This run uses the IHP SG13G2 PDK with a modified .lib file. The gates' delay, capacitance and power values were changed, so the results differ from those of the original IHP SG13G2. The other PDK files (.lef, .gds, wire RC) are unchanged.

===== src/rtl/dsp_sop_pkg.sv =====
// Shared constants and FSM state type for the SOP result drain.
// The SUM state exists only when DSP_DRAIN_SUM_EN is defined.
package dsp_sop_pkg;

    localparam int LANES_DEF  = 8;
    localparam int LANE_W_DEF = 37;
    localparam int LANE_IDX_W = 4;

`ifdef DSP_DRAIN_SUM_EN
    typedef enum logic [1:0] {
        IDLE  = 2'd0,
        DRAIN = 2'd1,
        SUM   = 2'd2
    } state_t;
`else
    typedef enum logic [1:0] {
        IDLE  = 2'd0,
        DRAIN = 2'd1
    } state_t;
`endif

endpackage


===== src/rtl/dsp_sop_lane_sum.sv =====
// Combinational adder tree summing LANES lanes of LANE_W bits, modulo 2^LANE_W.
// Leaves are padded with zeros up to the next power of two.
module dsp_sop_lane_sum #(
    parameter int LANES  = 8,
    parameter int LANE_W = 37
) (
    input  logic [LANES*LANE_W-1:0] data_i,
    output logic [LANE_W-1:0]       sum_o
);

    localparam int P = 1 << $clog2(LANES);

    // Heap layout: node[1] is the root, node[P..2P-1] are the leaves.
    logic [LANE_W-1:0] node [2*P];

    always_comb begin
        for (int i = 0; i < 2*P; i++) begin
            node[i] = '0;
        end
        for (int i = 0; i < LANES; i++) begin
            node[P+i] = data_i[i*LANE_W +: LANE_W];
        end
        for (int i = P-1; i >= 1; i--) begin
            node[i] = node[2*i] + node[2*i+1];
        end
    end

    assign sum_o = node[1];

endmodule


===== src/rtl/dsp_sop_result_drain.sv =====
// Serialises a packed vector of SOP results into one lane per beat.
// Optional feature macro DSP_DRAIN_SUM_EN appends a beat carrying the lane sum.
//
// state | meaning
// IDLE  | waiting for a vector, in_ready=1
// DRAIN | emitting held lane[cnt_q]
// SUM   | emitting registered lane sum (DSP_DRAIN_SUM_EN only)
module dsp_sop_result_drain
    import dsp_sop_pkg::*;
#(
    parameter int LANES  = LANES_DEF,
    parameter int LANE_W = LANE_W_DEF
) (
    input  logic                    clk,
    input  logic                    reset,
    input  logic                    in_valid,
    input  logic [LANES*LANE_W-1:0] in_data,
    output logic                    in_ready,
    output logic                    out_valid,
    output logic [LANE_W-1:0]       out_data,
    output logic [3:0]              out_lane,
    output logic                    out_last,
    input  logic                    out_ready
);

    state_t                    state_q, state_d;
    logic [LANE_IDX_W-1:0]     cnt_q, cnt_d;
    logic [LANES*LANE_W-1:0]   hold_q;
    logic                      load;
    logic                      last_lane;

    assign last_lane = (cnt_q == LANE_IDX_W'(LANES-1));

    always_ff @(posedge clk or posedge reset) begin
        if (reset) begin
            state_q <= IDLE;
            cnt_q   <= '0;
            hold_q  <= '0;
        end else begin
            state_q <= state_d;
            cnt_q   <= cnt_d;
            if (load) begin
                hold_q <= in_data;
            end
        end
    end

`ifdef DSP_DRAIN_SUM_EN
    logic [LANE_W-1:0] sum_d, sum_q;

    dsp_sop_lane_sum #(
        .LANES  (LANES),
        .LANE_W (LANE_W)
    ) u_lane_sum (
        .data_i (in_data),
        .sum_o  (sum_d)
    );

    always_ff @(posedge clk or posedge reset) begin
        if (reset) begin
            sum_q <= '0;
        end else if (load) begin
            sum_q <= sum_d;
        end
    end
`endif

    always_comb begin
        state_d   = state_q;
        cnt_d     = cnt_q;
        load      = 1'b0;
        in_ready  = 1'b0;
        out_valid = 1'b0;
        out_data  = '0;
        out_lane  = '0;
        out_last  = 1'b0;
        case (state_q)
            IDLE: begin
                in_ready = 1'b1;
                if (in_valid) begin
                    load    = 1'b1;
                    cnt_d   = '0;
                    state_d = DRAIN;
                end
            end
            DRAIN: begin
                out_valid = 1'b1;
                out_data  = hold_q[int'(cnt_q)*LANE_W +: LANE_W];
                out_lane  = cnt_q;
`ifdef DSP_DRAIN_SUM_EN
                if (out_ready) begin
                    cnt_d = cnt_q + LANE_IDX_W'(1);
                    if (last_lane) begin
                        state_d = SUM;
                    end
                end
`else
                out_last = last_lane;
                if (out_ready) begin
                    cnt_d = cnt_q + LANE_IDX_W'(1);
                    // Final beat: accept the next vector in the same cycle.
                    if (last_lane) begin
                        in_ready = 1'b1;
                        state_d  = IDLE;
                        if (in_valid) begin
                            load    = 1'b1;
                            cnt_d   = '0;
                            state_d = DRAIN;
                        end
                    end
                end
`endif
            end
`ifdef DSP_DRAIN_SUM_EN
            SUM: begin
                out_valid = 1'b1;
                out_data  = sum_q;
                out_lane  = 4'(LANES);
                out_last  = 1'b1;
                if (out_ready) begin
                    in_ready = 1'b1;
                    state_d  = IDLE;
                    if (in_valid) begin
                        load    = 1'b1;
                        cnt_d   = '0;
                        state_d = DRAIN;
                    end
                end
            end
`endif
            default: begin
                state_d = IDLE;
            end
        endcase
        // Outputs read as zero for the whole time reset is held.
        if (reset) begin
            load      = 1'b0;
            in_ready  = 1'b0;
            out_valid = 1'b0;
            out_data  = '0;
            out_lane  = '0;
            out_last  = 1'b0;
        end
    end

endmodule


===== config.mk =====
export PLATFORM = ihp-sg13g2
export DESIGN_NAME = dsp_sop_result_drain
export DESIGN_NICKNAME = d
export VERILOG_FILES = /design/src/rtl/dsp_sop_pkg.sv /design/src/rtl/dsp_sop_lane_sum.sv /design/src/rtl/dsp_sop_result_drain.sv
export SDC_FILE = /design/constraint.sdc
export NUM_CORES = 1
export LEC_CHECK = 0
export ABC_AREA = 1
export BUFFER_PORTS_ARGS = -buffer_cell sg13g2_buf_2
export CAP_MARGIN = 40
export CORE_UTILIZATION = 60
export CTS_BUF_LIST = sg13g2_buf_2
export DETAILED_ROUTE_END_ITERATION = 8
export LIB_FILES = /design/modified/sg13g2_stdcell_typ_1p20V_25C.lib
export PLACE_DENSITY = 0.94
export REMOVE_ABC_BUFFERS = 1
export SLEW_MARGIN = 0
export SYNTH_ARGS = -nofsm -noshare
export SYNTH_HDL_FRONTEND = slang
export SYNTH_SLANG_ARGS = --single-unit

===== constraint.sdc =====
create_clock -name clk -period 12.8 [get_ports clk]
set_input_delay 1.28 -clock clk [delete_from_list [all_inputs] [get_ports clk]]
set_output_delay 1.28 -clock clk [all_outputs]
set_load 0.005 [all_outputs]

===== ihp-sg13g2_excerpts/config.mk =====
# Excerpt of ihp-sg13g2/config.mk
# The design's config.mk overrides what is set with ?=.
export DONT_USE_CELLS += \
sg13g2_lgcp_1 \
sg13g2_sighold \
sg13g2_slgcp_1 \
sg13g2_dfrbp_2
export IO_PLACER_V ?= Metal2
export IO_PLACER_H ?= Metal3
export CORE_MARGIN ?= 17.5
export PLACE_DENSITY ?= 0.65
export MIN_ROUTING_LAYER    ?= Metal2
export MAX_ROUTING_LAYER    ?= Metal5

===== ihp-sg13g2_excerpts/tech.lef =====
# Excerpt of ihp-sg13g2/lef/sg13g2_tech.lef
LAYER Metal1
  TYPE ROUTING ;
  DIRECTION HORIZONTAL ;
  PITCH 0.42 ;
  WIDTH 0.16 ;
END Metal1
LAYER Metal2
  TYPE ROUTING ;
  DIRECTION VERTICAL ;
  PITCH 0.48 ;
  WIDTH 0.20 ;
END Metal2
LAYER Metal3
  TYPE ROUTING ;
  DIRECTION HORIZONTAL ;
  PITCH 0.42 ;
  WIDTH 0.20 ;
END Metal3
LAYER Metal4
  TYPE ROUTING ;
  DIRECTION VERTICAL ;
  PITCH 0.48 ;
  WIDTH 0.20 ;
END Metal4
LAYER Metal5
  TYPE ROUTING ;
  DIRECTION HORIZONTAL ;
  PITCH 0.42 ;
  WIDTH 0.20 ;
END Metal5
# Excerpt of ihp-sg13g2/lef/sg13g2_stdcell.lef
SITE CoreSite
  CLASS CORE ;
  SIZE 0.48 BY 3.78 ;
END CoreSite

===== ihp-sg13g2_excerpts/setRC.tcl =====
# Excerpt of ihp-sg13g2/setRC.tcl
# kohm/um and pF/um, for estimates until the routed wires are extracted.
set_layer_rc -layer Metal2 -resistance 2.53519E-03 -capacitance 1.69121E-04
set_layer_rc -layer Metal3 -resistance 1.54329E-03 -capacitance 1.82832E-04
set_layer_rc -layer Metal4 -resistance 6.31424E-04 -capacitance 1.66454E-04
set_layer_rc -layer Metal5 -resistance 6.84051E-04 -capacitance 8.57431E-05
set_wire_rc -signal -resistance 2.07259E-03 -capacitance 1.73072E-04
set_wire_rc -clock -resistance 2.48603E-03 -capacitance 1.44812E-04

===== ihp-sg13g2_excerpts/modified/cells.lib =====
/* modified .lib: these are not the original PDK's values */
/* Excerpt of the modified library that the flow read. Cells: for some kinds of gate, the type with
   the most total area after synthesis of the first run. It also covers part of the worst setup path
   after synthesis of the first run. Some of that path's arcs have their delay table, with only the
   index points near the path's slews and loads. The other tables are samples, cut to their first
   index points. Everything else is left out. */
/* /design/modified/sg13g2_stdcell_typ_1p20V_25C.lib (modified) */
library (sg13g2_stdcell_typ_1p20V_25C) {
  delay_model : table_lookup;
  capacitive_load_unit (1,pf);
  leakage_power_unit : "1pW";
  time_unit : "1ns";
  voltage_unit : "1V";
  input_threshold_pct_fall : 50;
  input_threshold_pct_rise : 50;
  nom_voltage : 1.2;
  output_threshold_pct_fall : 50;
  output_threshold_pct_rise : 50;
  slew_lower_threshold_pct_fall : 20;
  slew_lower_threshold_pct_rise : 20;
  slew_upper_threshold_pct_fall : 80;
  slew_upper_threshold_pct_rise : 80;
  power_lut_template (POWER_7x7ds1) {
    variable_1 : input_transition_time;
    variable_2 : total_output_net_capacitance;
  }
  lu_table_template (TIMING_DELAY_7x7ds1) {
    variable_1 : input_net_transition;
    variable_2 : total_output_net_capacitance;
  }
  power_lut_template (passive_POWER_7x1ds1) {
    variable_1 : input_transition_time;
  }
  cell (sg13g2_a21oi_1) {
    area : 9.072;
    cell_leakage_power : 76.6996;
    pin (Y) {
      direction : "output";
      function : "!((A1*A2)+B1)";
      max_capacitance : 0.3;
      timing () {
        related_pin : "A1";
        timing_sense : negative_unate;
        timing_type : combinational;
        cell_rise (TIMING_DELAY_7x7ds1) {
          index_1 ("0.0186, 0.0966");
          index_2 ("0.001, 0.0234, 0.039");
          values ( \
            "0.0501939, 0.191212, 0.287548", \
            "0.0777331, 0.225943, 0.322732" \
          );
        }
      }
    }
    pin (A1) {
      direction : "input";
      capacitance : 0.00304406;
    }
    pin (A2) {
      direction : "input";
      capacitance : 0.00307998;
    }
    pin (B1) {
      direction : "input";
      capacitance : 0.00290707;
    }
  }
  cell (sg13g2_and2_1) {
    area : 9.072;
    cell_leakage_power : 101.831;
    pin (X) {
      direction : "output";
      function : "(A*B)";
      max_capacitance : 0.3;
      timing () {
        related_pin : "B";
        timing_sense : positive_unate;
        timing_type : combinational;
        cell_rise (TIMING_DELAY_7x7ds1) {
          index_1 ("0.0186, 0.0966");
          index_2 ("0.001, 0.0234, 0.039");
          values ( \
            "0.0744076, 0.146692, 0.192462", \
            "0.106871, 0.179985, 0.225813" \
          );
        }
      }
    }
    pin (A) {
      direction : "input";
      capacitance : 0.00193235;
    }
    pin (B) {
      direction : "input";
      capacitance : 0.00192745;
    }
  }
  cell (sg13g2_buf_2) {
    area : 9.072;
    pin (X) {
      direction : "output";
      function : "A";
      max_capacitance : 0.6;
      timing () {
        related_pin : "A";
        timing_sense : positive_unate;
        timing_type : combinational;
        cell_rise (TIMING_DELAY_7x7ds1) {
          index_1 ("0.0186, 0.0966");
          index_2 ("0.001, 0.0468");
          values ( \
            "0.0706461, 0.159015", \
            "0.117821, 0.207551" \
          );
        }
      }
    }
    pin (A) {
      direction : "input";
      capacitance : 0.00272403;
    }
  }
  cell (sg13g2_buf_4) {
    area : 14.5152;
    pin (X) {
      direction : "output";
      function : "A";
      max_capacitance : 1.2;
      timing () {
        related_pin : "A";
        timing_sense : positive_unate;
        timing_type : combinational;
        cell_rise (TIMING_DELAY_7x7ds1) {
          index_1 ("0.0186, 0.0966");
          index_2 ("0.001, 0.0936, 0.156");
          values ( \
            "0.089287, 0.184555, 0.240022", \
            "0.141828, 0.238586, 0.293765" \
          );
        }
      }
    }
    pin (A) {
      direction : "input";
      capacitance : 0.00385024;
    }
  }
  cell (sg13g2_buf_8) {
    area : 23.5872;
    cell_leakage_power : 540.298;
    pin (X) {
      direction : "output";
      function : "A";
      max_capacitance : 2.4;
      internal_power () {
        related_pin : "A";
        rise_power (POWER_7x7ds1) {
          index_1 ("0.0186, 0.0966");
          index_2 ("0.001, 0.1872");
          values ( \
            "0.0324773, 0.0361917", \
            "0.0318375, 0.0344077" \
          );
        }
      }
    }
    pin (A) {
      direction : "input";
      capacitance : 0.00890841;
    }
  }
  cell (sg13g2_dfrbpq_1) {
    area : 48.9888;
    cell_leakage_power : 530.937;
    pin (Q) {
      direction : "output";
      function : "IQ";
      max_capacitance : 0.3;
      timing () {
        related_pin : "CLK";
        timing_sense : non_unate;
        timing_type : rising_edge;
        cell_rise (TIMING_DELAY_7x7ds1) {
          index_1 ("0.0186, 0.0966");
          index_2 ("0.001, 0.0234, 0.039");
          values ( \
            "0.178196, 0.252574, 0.301954", \
            "0.221027, 0.29606, 0.345573" \
          );
        }
      }
    }
    pin (CLK) {
      direction : "input";
      capacitance : 0.00299125;
      internal_power () {
        rise_power (passive_POWER_7x1ds1) {
          index_1 ("0.0186, 0.0966, 0.174");
          values ( \
            "0.0127038, 0.0122596, 0.0122899" \
          );
        }
      }
    }
    pin (D) {
      direction : "input";
      capacitance : 0.00153319;
    }
    pin (RESET_B) {
      direction : "input";
      capacitance : 0.00549359;
    }
    ff (IQ,IQN) {
      clear : "RESET_B'";
      clocked_on : "CLK";
      next_state : "D";
    }
  }
  cell (sg13g2_inv_1) {
    area : 5.4432;
    cell_leakage_power : 67.4134;
    pin (Y) {
      direction : "output";
      function : "!(A)";
      max_capacitance : 0.3;
      timing () {
        related_pin : "A";
        timing_sense : negative_unate;
        timing_type : combinational;
        cell_rise (TIMING_DELAY_7x7ds1) {
          index_1 ("0.0186, 0.0966, 0.174");
          index_2 ("0.001, 0.0234");
          values ( \
            "0.0152179, 0.0628237", \
            "0.0294767, 0.0942605", \
            "0.0365999, 0.119162" \
          );
        }
      }
    }
    pin (A) {
      direction : "input";
      capacitance : 0.00335492;
    }
  }
  cell (sg13g2_nand2_1) {
    area : 7.2576;
    cell_leakage_power : 82.8705;
    pin (Y) {
      direction : "output";
      function : "!(A*B)";
      max_capacitance : 0.3;
      timing () {
        related_pin : "A";
        timing_sense : negative_unate;
        timing_type : combinational;
        cell_rise (TIMING_DELAY_7x7ds1) {
          index_1 ("0.0186, 0.0966");
          index_2 ("0.001, 0.0234");
          values ( \
            "0.0159026, 0.0608022", \
            "0.0305939, 0.0906591" \
          );
        }
      }
      internal_power () {
        related_pin : "B";
        rise_power (POWER_7x7ds1) {
          index_1 ("0.0186, 0.0966, 0.174");
          index_2 ("0.001, 0.0234, 0.039");
          values ( \
            "0.00186061, 0.00200133, 0.00197779", \
            "0.0017151, 0.00187149, 0.00187645", \
            "0.00182606, 0.00181267, 0.00184806" \
          );
        }
      }
    }
    pin (A) {
      direction : "input";
      capacitance : 0.00227988;
    }
    pin (B) {
      direction : "input";
      capacitance : 0.00235271;
    }
  }
  cell (sg13g2_nor2_2) {
    area : 10.8864;
    pin (Y) {
      direction : "output";
      function : "!(A+B)";
      max_capacitance : 0.3;
      timing () {
        related_pin : "B";
        timing_sense : negative_unate;
        timing_type : combinational;
        cell_rise (TIMING_DELAY_7x7ds1) {
          index_1 ("0.0186, 0.0966");
          index_2 ("0.001, 0.0234, 0.039");
          values ( \
            "0.021432, 0.0685289, 0.100033", \
            "0.0355936, 0.091937, 0.124148" \
          );
        }
      }
    }
    pin (A) {
      direction : "input";
      capacitance : 0.00638365;
    }
    pin (B) {
      direction : "input";
      capacitance : 0.00616475;
    }
  }
  cell (sg13g2_nor2b_1) {
    area : 9.072;
    cell_leakage_power : 91.1806;
    pin (Y) {
      direction : "output";
      function : "!(A+!B_N)";
      max_capacitance : 0.3;
    }
    pin (A) {
      direction : "input";
      capacitance : 0.00321583;
    }
    pin (B_N) {
      direction : "input";
      capacitance : 0.00249252;
    }
  }
  cell (sg13g2_o21ai_1) {
    area : 9.072;
    cell_leakage_power : 145.636;
    pin (Y) {
      direction : "output";
      function : "!((A1+A2)*B1)";
      max_capacitance : 0.3;
      timing () {
        related_pin : "A1";
        timing_sense : negative_unate;
        timing_type : combinational;
        cell_rise (TIMING_DELAY_7x7ds1) {
          index_1 ("0.0186, 0.0966");
          index_2 ("0.001, 0.0234, 0.039");
          values ( \
            "0.0741941, 0.248226, 0.367392", \
            "0.105837, 0.284196, 0.403676" \
          );
        }
      }
    }
    pin (A1) {
      direction : "input";
      capacitance : 0.0030344;
    }
    pin (A2) {
      direction : "input";
      capacitance : 0.00300654;
    }
    pin (B1) {
      direction : "input";
      capacitance : 0.00288867;
    }
  }
}

(results with the modified .lib)
* Word level (Yosys, flattened, before mapping)
Cells that the tools add are included.
** Storage, ports and cells
- Bits in registers :: 302
- Bits of input ports :: 300
- Output and inout port bits :: 44
- Word-level logic and storage cells :: 42
** Operators by class
- $add $sub $neg :: 1
- $mul :: 1
- Equality and inequality tests :: 5
- Shifts and indexed selects :: 1
- Muxes and demuxes :: 27
- Reductions and logical operators :: 4
** Operators with widths (count)
- $shiftx 296x11->37 :: 1
- $mux 37 :: 2
- $mux 4 :: 6
- $mux 1 :: 12
- $mul 4x6->10 const B :: 1
- $pmux 4 s2 :: 1
- $mux 2 :: 3
- $ne 2x2->1 const B :: 3
- $reduce_and 3->1 :: 2
- $add 4x1->4 const B :: 1
- $eq 4x3->1 const B :: 1
- $pmux 1 s2 :: 2
- $pmux 2 s2 :: 1
- $eq 2x1->1 const B :: 1
- $logic_not 2->1 :: 1
- $reduce_bool 2->1 :: 1

* Longest topological paths before layout
Gate-level depths: netlist of the first run.
- Depth in word-level cells :: 5
- Depth in mapped cells :: 11
- Depth with buffers taken out :: 7

* Least setup slack after synthesis of the first run
OpenSTA, ideal clock, no wires.
- Path kind :: input to output
- From :: input port out_ready
- To :: output port in_ready
- Arrival :: 1.816 ns
- Data required time :: 11.520 ns
- Path slack :: 9.704 ns
- Stages on the path :: 6
- Buffers on the path :: 3
- Cells stage by stage :: nor2_1 nor2_2 buf_8 buf_4 buf_2 and2_1
** On the way
- Longest elaborated chain between the ends :: 3
** RTL lines
- start: declaration :: RTL line dsp_sop_result_drain.sv:23 : input logic out_ready
- $mux 1 :: RTL line dsp_sop_result_drain.sv:99 : if (out_ready) begin
- $pmux 1 s2 :: RTL line dsp_sop_result_drain.sv:77 : case (state_q)
- $mux 1 :: RTL line dsp_sop_result_drain.sv:136 : if (reset) begin
- end: declaration :: RTL line dsp_sop_result_drain.sv:18 : output logic in_ready,
Every way passes these cells.

* Worst setup path after layout of the first run
- From :: register cnt_q[0]
- To :: output port out_data[27]
** On the way
- Longest elaborated chain between the ends :: 4
** RTL lines
- start: declaration :: RTL line dsp_sop_result_drain.sv:27 : logic [LANE_IDX_W-1:0] cnt_q, cnt_d;
- start signal: assignment :: RTL line dsp_sop_result_drain.sv:41 : cnt_q <= cnt_d;
- $mul 4x6->10 :: RTL line dsp_sop_result_drain.sv:88 : out_data = hold_q[int'(cnt_q)*LANE_W +: LANE_W];
- $shiftx 296x11->37 :: RTL line dsp_sop_result_drain.sv:88
- $mux 37 :: RTL line dsp_sop_result_drain.sv:77
- $mux 37 :: RTL line dsp_sop_result_drain.sv:136
- end: declaration :: RTL line dsp_sop_result_drain.sv:20 : output logic [LANE_W-1:0] out_data,
Every way passes these cells.

* Use of the excerpt's cells after synthesis of the first run
** Instances and area
- dfrbpq_1 :: count 301, area 14745.6 µm²
- nand2_1 :: count 809, area 5871.4 µm²
- buf_8 :: count 59, area 1391.6 µm²
- nor2b_1 :: count 93, area 843.7 µm²
- buf_2 :: count 63, area 571.5 µm²
- inv_1 :: count 43, area 234.1 µm²
- buf_4 :: count 10, area 145.2 µm²
- nor2_2 :: count 1, area 10.9 µm²
- a21oi_1 :: count 1, area 9.1 µm²
- and2_1 :: count 1, area 9.1 µm²
- o21ai_1 :: count 1, area 9.1 µm²
- other types (10) :: count 734, area 7048.9 µm²
- total :: count 2116, area 30890.2 µm²

* Slew, load and delay along the worst setup path after synthesis of the first run
OpenSTA, ideal clock, no wires.
** Launch
- Path kind :: input to output
- Arrival at the input port :: 1.2800 ns
** Arcs
- nor2_1 :: arc A->Y, transitions rise->fall, input transition 0.0000 ns, fanout 2, load capacitance 0.0091 pF, cell delay 0.0247 ns, arrival at the output 1.3047 ns
- nor2_2 :: arc B->Y, transitions fall->rise, input transition 0.0241 ns, fanout 1, load capacitance 0.0091 pF, cell delay 0.0396 ns, arrival at the output 1.3443 ns
- buf_8 :: arc A->X, transitions rise->rise, input transition 0.0386 ns, fanout 10, load capacitance 0.0288 pF, cell delay 0.0963 ns, arrival at the output 1.4407 ns
- buf_4 :: arc A->X, transitions rise->rise, input transition 0.0361 ns, fanout 10, load capacitance 0.0256 pF, cell delay 0.1264 ns, arrival at the output 1.5671 ns
- buf_2 :: arc A->X, transitions rise->rise, input transition 0.0543 ns, fanout 10, load capacitance 0.0242 pF, cell delay 0.1372 ns, arrival at the output 1.7043 ns
- and2_1 :: arc B->X, transitions rise->rise, input transition 0.0768 ns, fanout 1, load capacitance 0.0050 pF, cell delay 0.1116 ns, arrival at the output 1.8160 ns
** At the end point
- Arrival :: 1.8160 ns
- Data required time :: 11.5200 ns
- Path slack :: 9.7040 ns

(results with the modified .lib)
==> results of run 1 <==
tightest hold or removal path, cell delays in order (launching register included):
cell and delay [ps]:
dfrbpq_1 210, nand2_1 30, nand2_1 30
layout make-up:
cell class	instances	area, um^2
Fill cell	2420	15800
Sequential cell	301	14700
Multi-Input combinational cell	1569	13200
Timing Repair Buffer	671	5490
Clock buffer	97	880
Inverter	48	274
Clock inverter	31	178
where the power goes:
group          internal, W  switching, W
Clock             0.000138      0.000250
Combinational     0.000460      0.000625
Sequential         0.00219      0.000141
Total              0.00278       0.00102
metrics by stage:
step | hold slack, ps | setup WS (ps) | std cells | utilization [%] | instance area [um^2]
CTS | 292 | 8580 | 2717 | 68.8 | 34800
finish | 292 | 8590 | 2717 | 68.8 | 34800
global route | 304 | 8320 | 2717 | 68.8 | 34800
floorplan | 262 | 6310 | 1918 | - | 28200
global placement | 269 | 8930 | 2589 | 66.7 | 33700
detailed placement | 271 | 8810 | 2589 | 66.7 | 33700
flip-flops by register name, indices dropped and copies added (netlist names):
| register | flops |
|---|---|
| cnt_q | 4 |
| hold_q | 296 |
| state_q | 1 |
cell usage in the layout (no fill, tap or decap):
| cell type | instances |
|---|---|
| nand4_1 | 297 |
| nand3_1 | 178 |
| nor2b_1 | 93 |
| nor2_1 | 57 |
| dfrbpq_1 | 301 |
| buf_2 | 440 |
| buf_1 | 328 |
| inv_2 | 9 |
| nand2_2 | 2 |
| nor2_2 | 1 |
| nor3_1 | 1 |
| nand2b_1 | 128 |
| and2_1 | 1 |
| o21ai_1 | 1 |
| inv_1 | 69 |
| nand2_1 | 809 |
| a21oi_1 | 1 |
| inv_4 | 1 |
worst max path at each step:
stage               cells after the start           end  slack [ps]      start
floorplan                               5     hold_q[0]        6310  out_ready
global placement                        9   hold_q[102]        8930      reset
detailed placement                      9   hold_q[102]        8810      reset
CTS                                    12  out_data[27]        8580   cnt_q[0]
global route                           13  out_data[13]        8320   cnt_q[0]
finish                                 12  out_data[27]        8590   cnt_q[0]
layer usage:
| layer | part of all wire (%) | vias to the layer above |
|---|---|---|
| Metal5 | 0.28 | - |
| Metal2 | 50 | 7966 |
| Metal1 | - | 8392 |
| Metal4 | 8.5 | 20 |
| Metal3 | 41 | 957 |
logic make-up after synthesis:
logic type             after synthesis  synth area share, %
DFF                                301                 47.7
and+or+nand+nor                   1567                 42.7
AOI/OAI and AO/OA                    2               0.0587
buffers and inverters              246                 9.51
==> summary.txt, run 1 <==
Run status
  – Status: complete, but fails checks
  – Failing checks: fanout limit

Global route
  – Metal3 GRT Util: 20.4%
  – GRT busiest layer: Metal2
  – First-pass GRT wire length: 115 mm
  – Antenna violations before repair: 1
  – Grt Metal2 use: 36.4%
  – Grt ovf: 0
  – Largest net degree at the start of global routing: 17
  – Vias in the first global route: 16600
  – Metal4 Use GR: 1.21%
  – GRT Resource Usage Total: 14.1%

Clocking
  – Sink Count: 301
  – Root Buffer: buf_2
  – # H-tree levels: 4
  – TritonCTS Buffers: 86
  – Clock transition at path regs: 70 ps
  – Worst-skew pair later-pin latency: 660 ps
  – Hold-fix buffers, CTS: 0
  – CTS tree: done
  – CTS Buffer Depth: 3
  – Post-CTS Setup Bufs: 0
  – Gates resized, CTS repair: 0

Place
  – HPWL Detailed: 59.9 mm
  – Port bufs: 343
  – Routability cong.: 0.561

Logic synthesis
  – Synth area leader: dfrbpq_1
  – Most common cell in the synthesized netlist: nand2_1
  – Top post-synthesis cells by count: nand2_1 (809), dfrbpq_1 (301), nand4_1 (297)
  – Synth Flop Type: dfrbpq_1
  – Sequential element share of the synthesized area: 47.7%
  – YS warnings: 1
  – Synth cell types: 21
  – Seq cells post-synth: 301
  – Top cells by area, synth: dfrbpq_1 (48%), nand2_1 (19%), nand4_1 (10%)
  – Mapped Area: 30900 um^2
  – Synth top area share: 47.7%
  – Syn Area/Cell: 14.6 um^2
  – Cells after synthesis: 2116

Min path
  – Min-Delay Endpoint: hold_q[159]
  – Worst hold path stage count: 2
  – Hold WC Path Type: reg -> reg
  – HP Start: hold_q[159]

STA
  – Hold Vio Cnt, Final: 0
  – Final setup violation count: 0
  – Final worst path period need: 4210 ps
  – RSZ-0062 raised after global routing: no
  – Final period utilization: 32.9%
  – Fin Setup TNS: 0 ps
  – Layout Skew: 40.7 ps
  – Slew @ Worst Pin: 373 ps
  – Max-fanout violation count: 1
  – Rel. slew slack: 85.1%
  – Slew Viols, Final: 0
  – Fmax: 238 MHz

Worst setup path
  – Worst path most repeated cell: buf_1
  – Reg2reg end: hold_q[53]
  – Worst R2R Start: cnt_q[1]
  – Crit-path max cell delay: 370 ps
  – Worst EP arrival: 2930 ps
  – WP data required: 11520 ps
  – Setup CP Type: reg -> out
  – Critical path's top delay family: buffers and inverters
  – Crit-path cells: inv_2, nand2_1, buf_1, buf_1, buf_1, buf_1, buf_1, nor2b_1, nor2_1, nand2_1, nor2b_1, buf_2
  – Crit. End Element: primary output
  – Worst path bufs/invs: 7
  – Worst-path maximum fanout: 8
  – Worst Reg2Reg Path Length in Cells: 16
  – CP max-delay cell: dfrbpq_1
  – Reg2Reg Setup Slack: 9810 ps
  – Crit start category: register

Route
  – Initial DRC Count: 1629
  – Drt pass-1 iters: 5
  – Metal3 routed WL: 31.2 mm
  – Vias/cell: 6.38
  – Post-Route WL: 75.4 mm
  – Residual DRC: 0
  – Metal4 wire len: 6.43 mm
  – Routed length on Metal2: 37.6 mm
  – DR WL/cell: 27.7 um
  – Post-route ant nets: 0
  – Vias: 17300

Die
  – Die X: 262 um
  – Row count: 59
  – Die area: 68600 um^2
  – Core ar.: 50500 um^2
  – Initial Util: 61.1%
  – # Taps: 0
  – I/O Pins: 344
  – Height of the die: 262 um

Power
  – Leak pwr: 1480 nW
  – Total Power: 0.00380 W
  – Peak supply drop: 2550 uV
  – Pwr per Cell Area: 109 nW/um^2

Job
  – Max_cap viols: 0

Layout
  – P&R area growth vs syn: 12.6%
  – Share of layout cells above drive strength 1: 16.7%
  – Nets: 2977
  – # diodes: 0
Note: power is estimated with default switching activity, not from simulation.
==> run 2: changes to the inputs <==
ABC_AREA = 0   (was 1)
CORE_UTILIZATION = 50   (was 60)
PLACE_DENSITY = 0.87   (was 0.94)
clock period = 3.8 ns   (was 12.8 ns; I/O delays follow)
(results with the modified .lib)
==> run 2 against run 1 <==
  * The run still ends with fanout limit unresolved
  * Total power grew to 3.2 times the previous value
  * Clock skew is 25 ps higher
  * Synthesized cell count down 60%
  * Critical path depth decreased by 5
  * Largest power group unchanged
  * Non-clock buffer count up 108
  * Critical path type unchanged
  * Sequential cell count unchanged
  * Register-to-register slack got worse by 8400 ps
  * Combinational power increased to 2.6 times the previous value
  * Via count fell by 35%
==> summary.txt, run 2 <==
Run status
  – Status: complete, but fails checks
  – Failing checks: fanout limit

STA
  – Final hold slack: 336 ps
  – Slew Viols, Final: 0
  – Final worst path period need: 3160 ps
  – Final setup violation count: 0
  – Layout Skew: 65.5 ps
  – RSZ-0062 raised after global routing: no
  – Rel. slew slack: 75.3%
  – Fmax: 316 MHz
  – Hold Vio Cnt, Final: 0
  – Slew @ Worst Pin: 621 ps
  – Fin Setup TNS: 0 ps
  – Max-fanout violation count: 1
  – Final period utilization: 83.2%

Power
  – Psw: 0.00272 W
  – Cell-internal power: 0.00948 W
  – Seq pwr share: 65.7%
  – Peak supply drop: 4380 uV
  – Sw Share: 22.3%
  – Clock share of power: 11.5%
  – Pwr per Cell Area: 359 nW/um^2
  – Total Power: 0.0122 W
  – Leak pwr: 1600 nW
  – Logic pwr share: 22.8%

Route
  – Vias/cell: 6.69
  – Metal4 wire len: 5.17 mm
  – Initial DRC Count: 1018
  – Routed length on Metal2: 37.6 mm
  – Drt pass-1 iters: 5
  – Metal3 routed WL: 25.6 mm
  – Residual DRC: 0
  – DR WL/cell: 40.4 um
  – Post-Route WL: 68.4 mm
  – Post-route ant nets: 0
  – Vias: 11300

Logic synthesis
  – Synth top area share: 59.5%
  – YS warnings: 1
  – Seq cells post-synth: 301
  – Syn Area/Cell: 29.4 um^2
  – Most common cell in the synthesized netlist: dfrbpq_1
  – Synth cell types: 19
  – Synth area leader: dfrbpq_1
  – Top cells by area, synth: dfrbpq_1 (59%), mux2_1 (22%), mux4_1 (11%)
  – Synth Flop Type: dfrbpq_1
  – Cells after synthesis: 843
  – Mapped Area: 24800 um^2
  – Sequential element share of the synthesized area: 59.5%
  – Top post-synthesis cells by count: dfrbpq_1 (301), mux2_1 (296), mux4_1 (74)

Worst setup path
  – WP data required: 3420 ps
  – Worst-path maximum fanout: 8
  – CP max-delay cell: buf_1
  – Setup CP Type: reg -> out
  – Crit start category: register
  – Worst EP arrival: 2780 ps
  – Worst R2R Start: cnt_q[1]
  – CP startpoint: cnt_q[1]
  – Crit. End Element: primary output
  – Worst path most repeated cell: buf_1
  – Crit-path max cell delay: 440 ps
  – Crit-path cells: buf_1, buf_1, buf_1, mux4_1, a22oi_1, inv_1, buf_2

Layout
  – Most common cell after layout, fill and taps aside: buf_2
  – Post-layout util: 69.7%
  – Biggest registers after layout: hold_q: 296 flops, cnt_q: 4 flops, state_q: 1 flops
  – Most flops, register: hold_q
  – Largest register FFs: 296
  – Share of layout cells above drive strength 1: 26.7%
  – Finished Layout Cells: 1695
  – Nets: 1949
  – # diodes: 0
  – P&R area growth vs syn: 37.0%
  – Most frequent cells in the layout: buf_2 (445), dfrbpq_1 (301), dlygate4sd3_1 (299)

Die
  – Die area: 66400 um^2
  – Die X: 258 um
  – # Taps: 0
  – Height of the die: 258 um
  – Initial Util: 50.9%
  – Row count: 58
  – I/O Pins: 344
  – Core ar.: 48700 um^2

Clocking
  – CTS tree: done
  – Root Buffer: buf_2
  – Worst-skew pair later-pin latency: 700 ps
  – Sink Count: 301
  – CTS Buffer Depth: 3
  – TritonCTS Buffers: 85
  – # H-tree levels: 4
  – Post-CTS Setup Bufs: 0
  – Clock transition at path regs: 80 ps

Global route
  – GRT Resource Usage Total: 12.7%
  – First-pass GRT wire length: 94.5 mm
  – Grt ovf: 0
  – Antenna violations before repair: 0
  – Largest net degree at the start of global routing: 17
  – Vias in the first global route: 11400

Place
  – Placed insts: 1263
  – Routability cong.: 0.578
  – Port bufs: 343
  – HPWL Detailed: 40.6 mm

Min path
  – Hold WC Path Type: reg -> reg
  – HP Start: hold_q[151]

Job
  – Max_cap viols: 0
-- run 2: cell types whose count changed after synthesis, sizes merged, moves of 125 or more --
cell	before	now
nand4	297	0
mux2	0	296
nand2b	128	3
nand2	811	3
nand3	178	5
buf	198	60
-- run 2: worst max-delay path, delay by kind of cell, from the launching register on --
family / cells / cell delay [ps]
buf+inv: 5 / 1460
flops: 1 / 320
compound gates: 1 / 100
mux: 1 / 240
-- run 2: layer usage --
layer / GRT usage, % / vias to the layer above / share of wire [%]
Metal1: - / 5116 / -
Metal2: 34.4 / 5647 / 55
Metal3: 17.1 / 576 / 37
Metal4: 1.30 / 2 / 7.6
Metal5: 0 / - / 0.020
-- run 2: logic make-up after synthesis --
family / synth area share (%)
AO/OA/AOI/OAI: 1.95
multiplexers: 33.0
buffers and inverters: 4.65
AND/OR/NAND/NOR: 0.871
flip-flops: 59.5
-- run 2: final cells by class --
type,instances,area (um^2)
Clock inverter,36,214
Clock buffer,97,880
Multi-Input combinational cell,441,8890
Timing Repair Buffer,779,9000
Sequential cell,301,14700
Inverter,41,223
Fill cell,1781,14800
-- run 2: final timing paths --
| path | endpoint | slack (ps) | cells after the start |
|---|---|---|---|
| max | out_data[32] | 640 | 7 |
| min | hold_q[151] | 340 | 1 |
| max reg2reg | hold_q[54] | 1400 | 8 |
| min reg2reg | hold_q[151] | 340 | 1 |
| max in group asynchronous | hold_q[155] | 1520 | 8 |
| min in group asynchronous | cnt_q[3] | 570 | 3 |
-- run 2: stage by stage --
stage	setup slack (ps)	cell area [um^2]
finish	639	34000
global route	379	34000
CTS	604	33600
detailed placement	1330	28000
global placement	1380	28000
floorplan	-10730	23900
-- run 2: repair_timing --
action / in CTS / in global routing
resized for setup: 0 / 0
endpoints found under the setup margin: 0 / 0
endpoints found under the hold margin: 301 / 22
hold buffers: 280 / 19
-- run 2: power by group through the flow --
stage               sequential, W  combinational (W)  clock [W]
CTS                       0.00793            0.00263    0.00131
detailed placement        0.00805            0.00244          0
floorplan                 0.00803            0.00224          0
global route              0.00810            0.00296    0.00152
global placement          0.00800            0.00239          0
finish                    0.00802            0.00278    0.00140
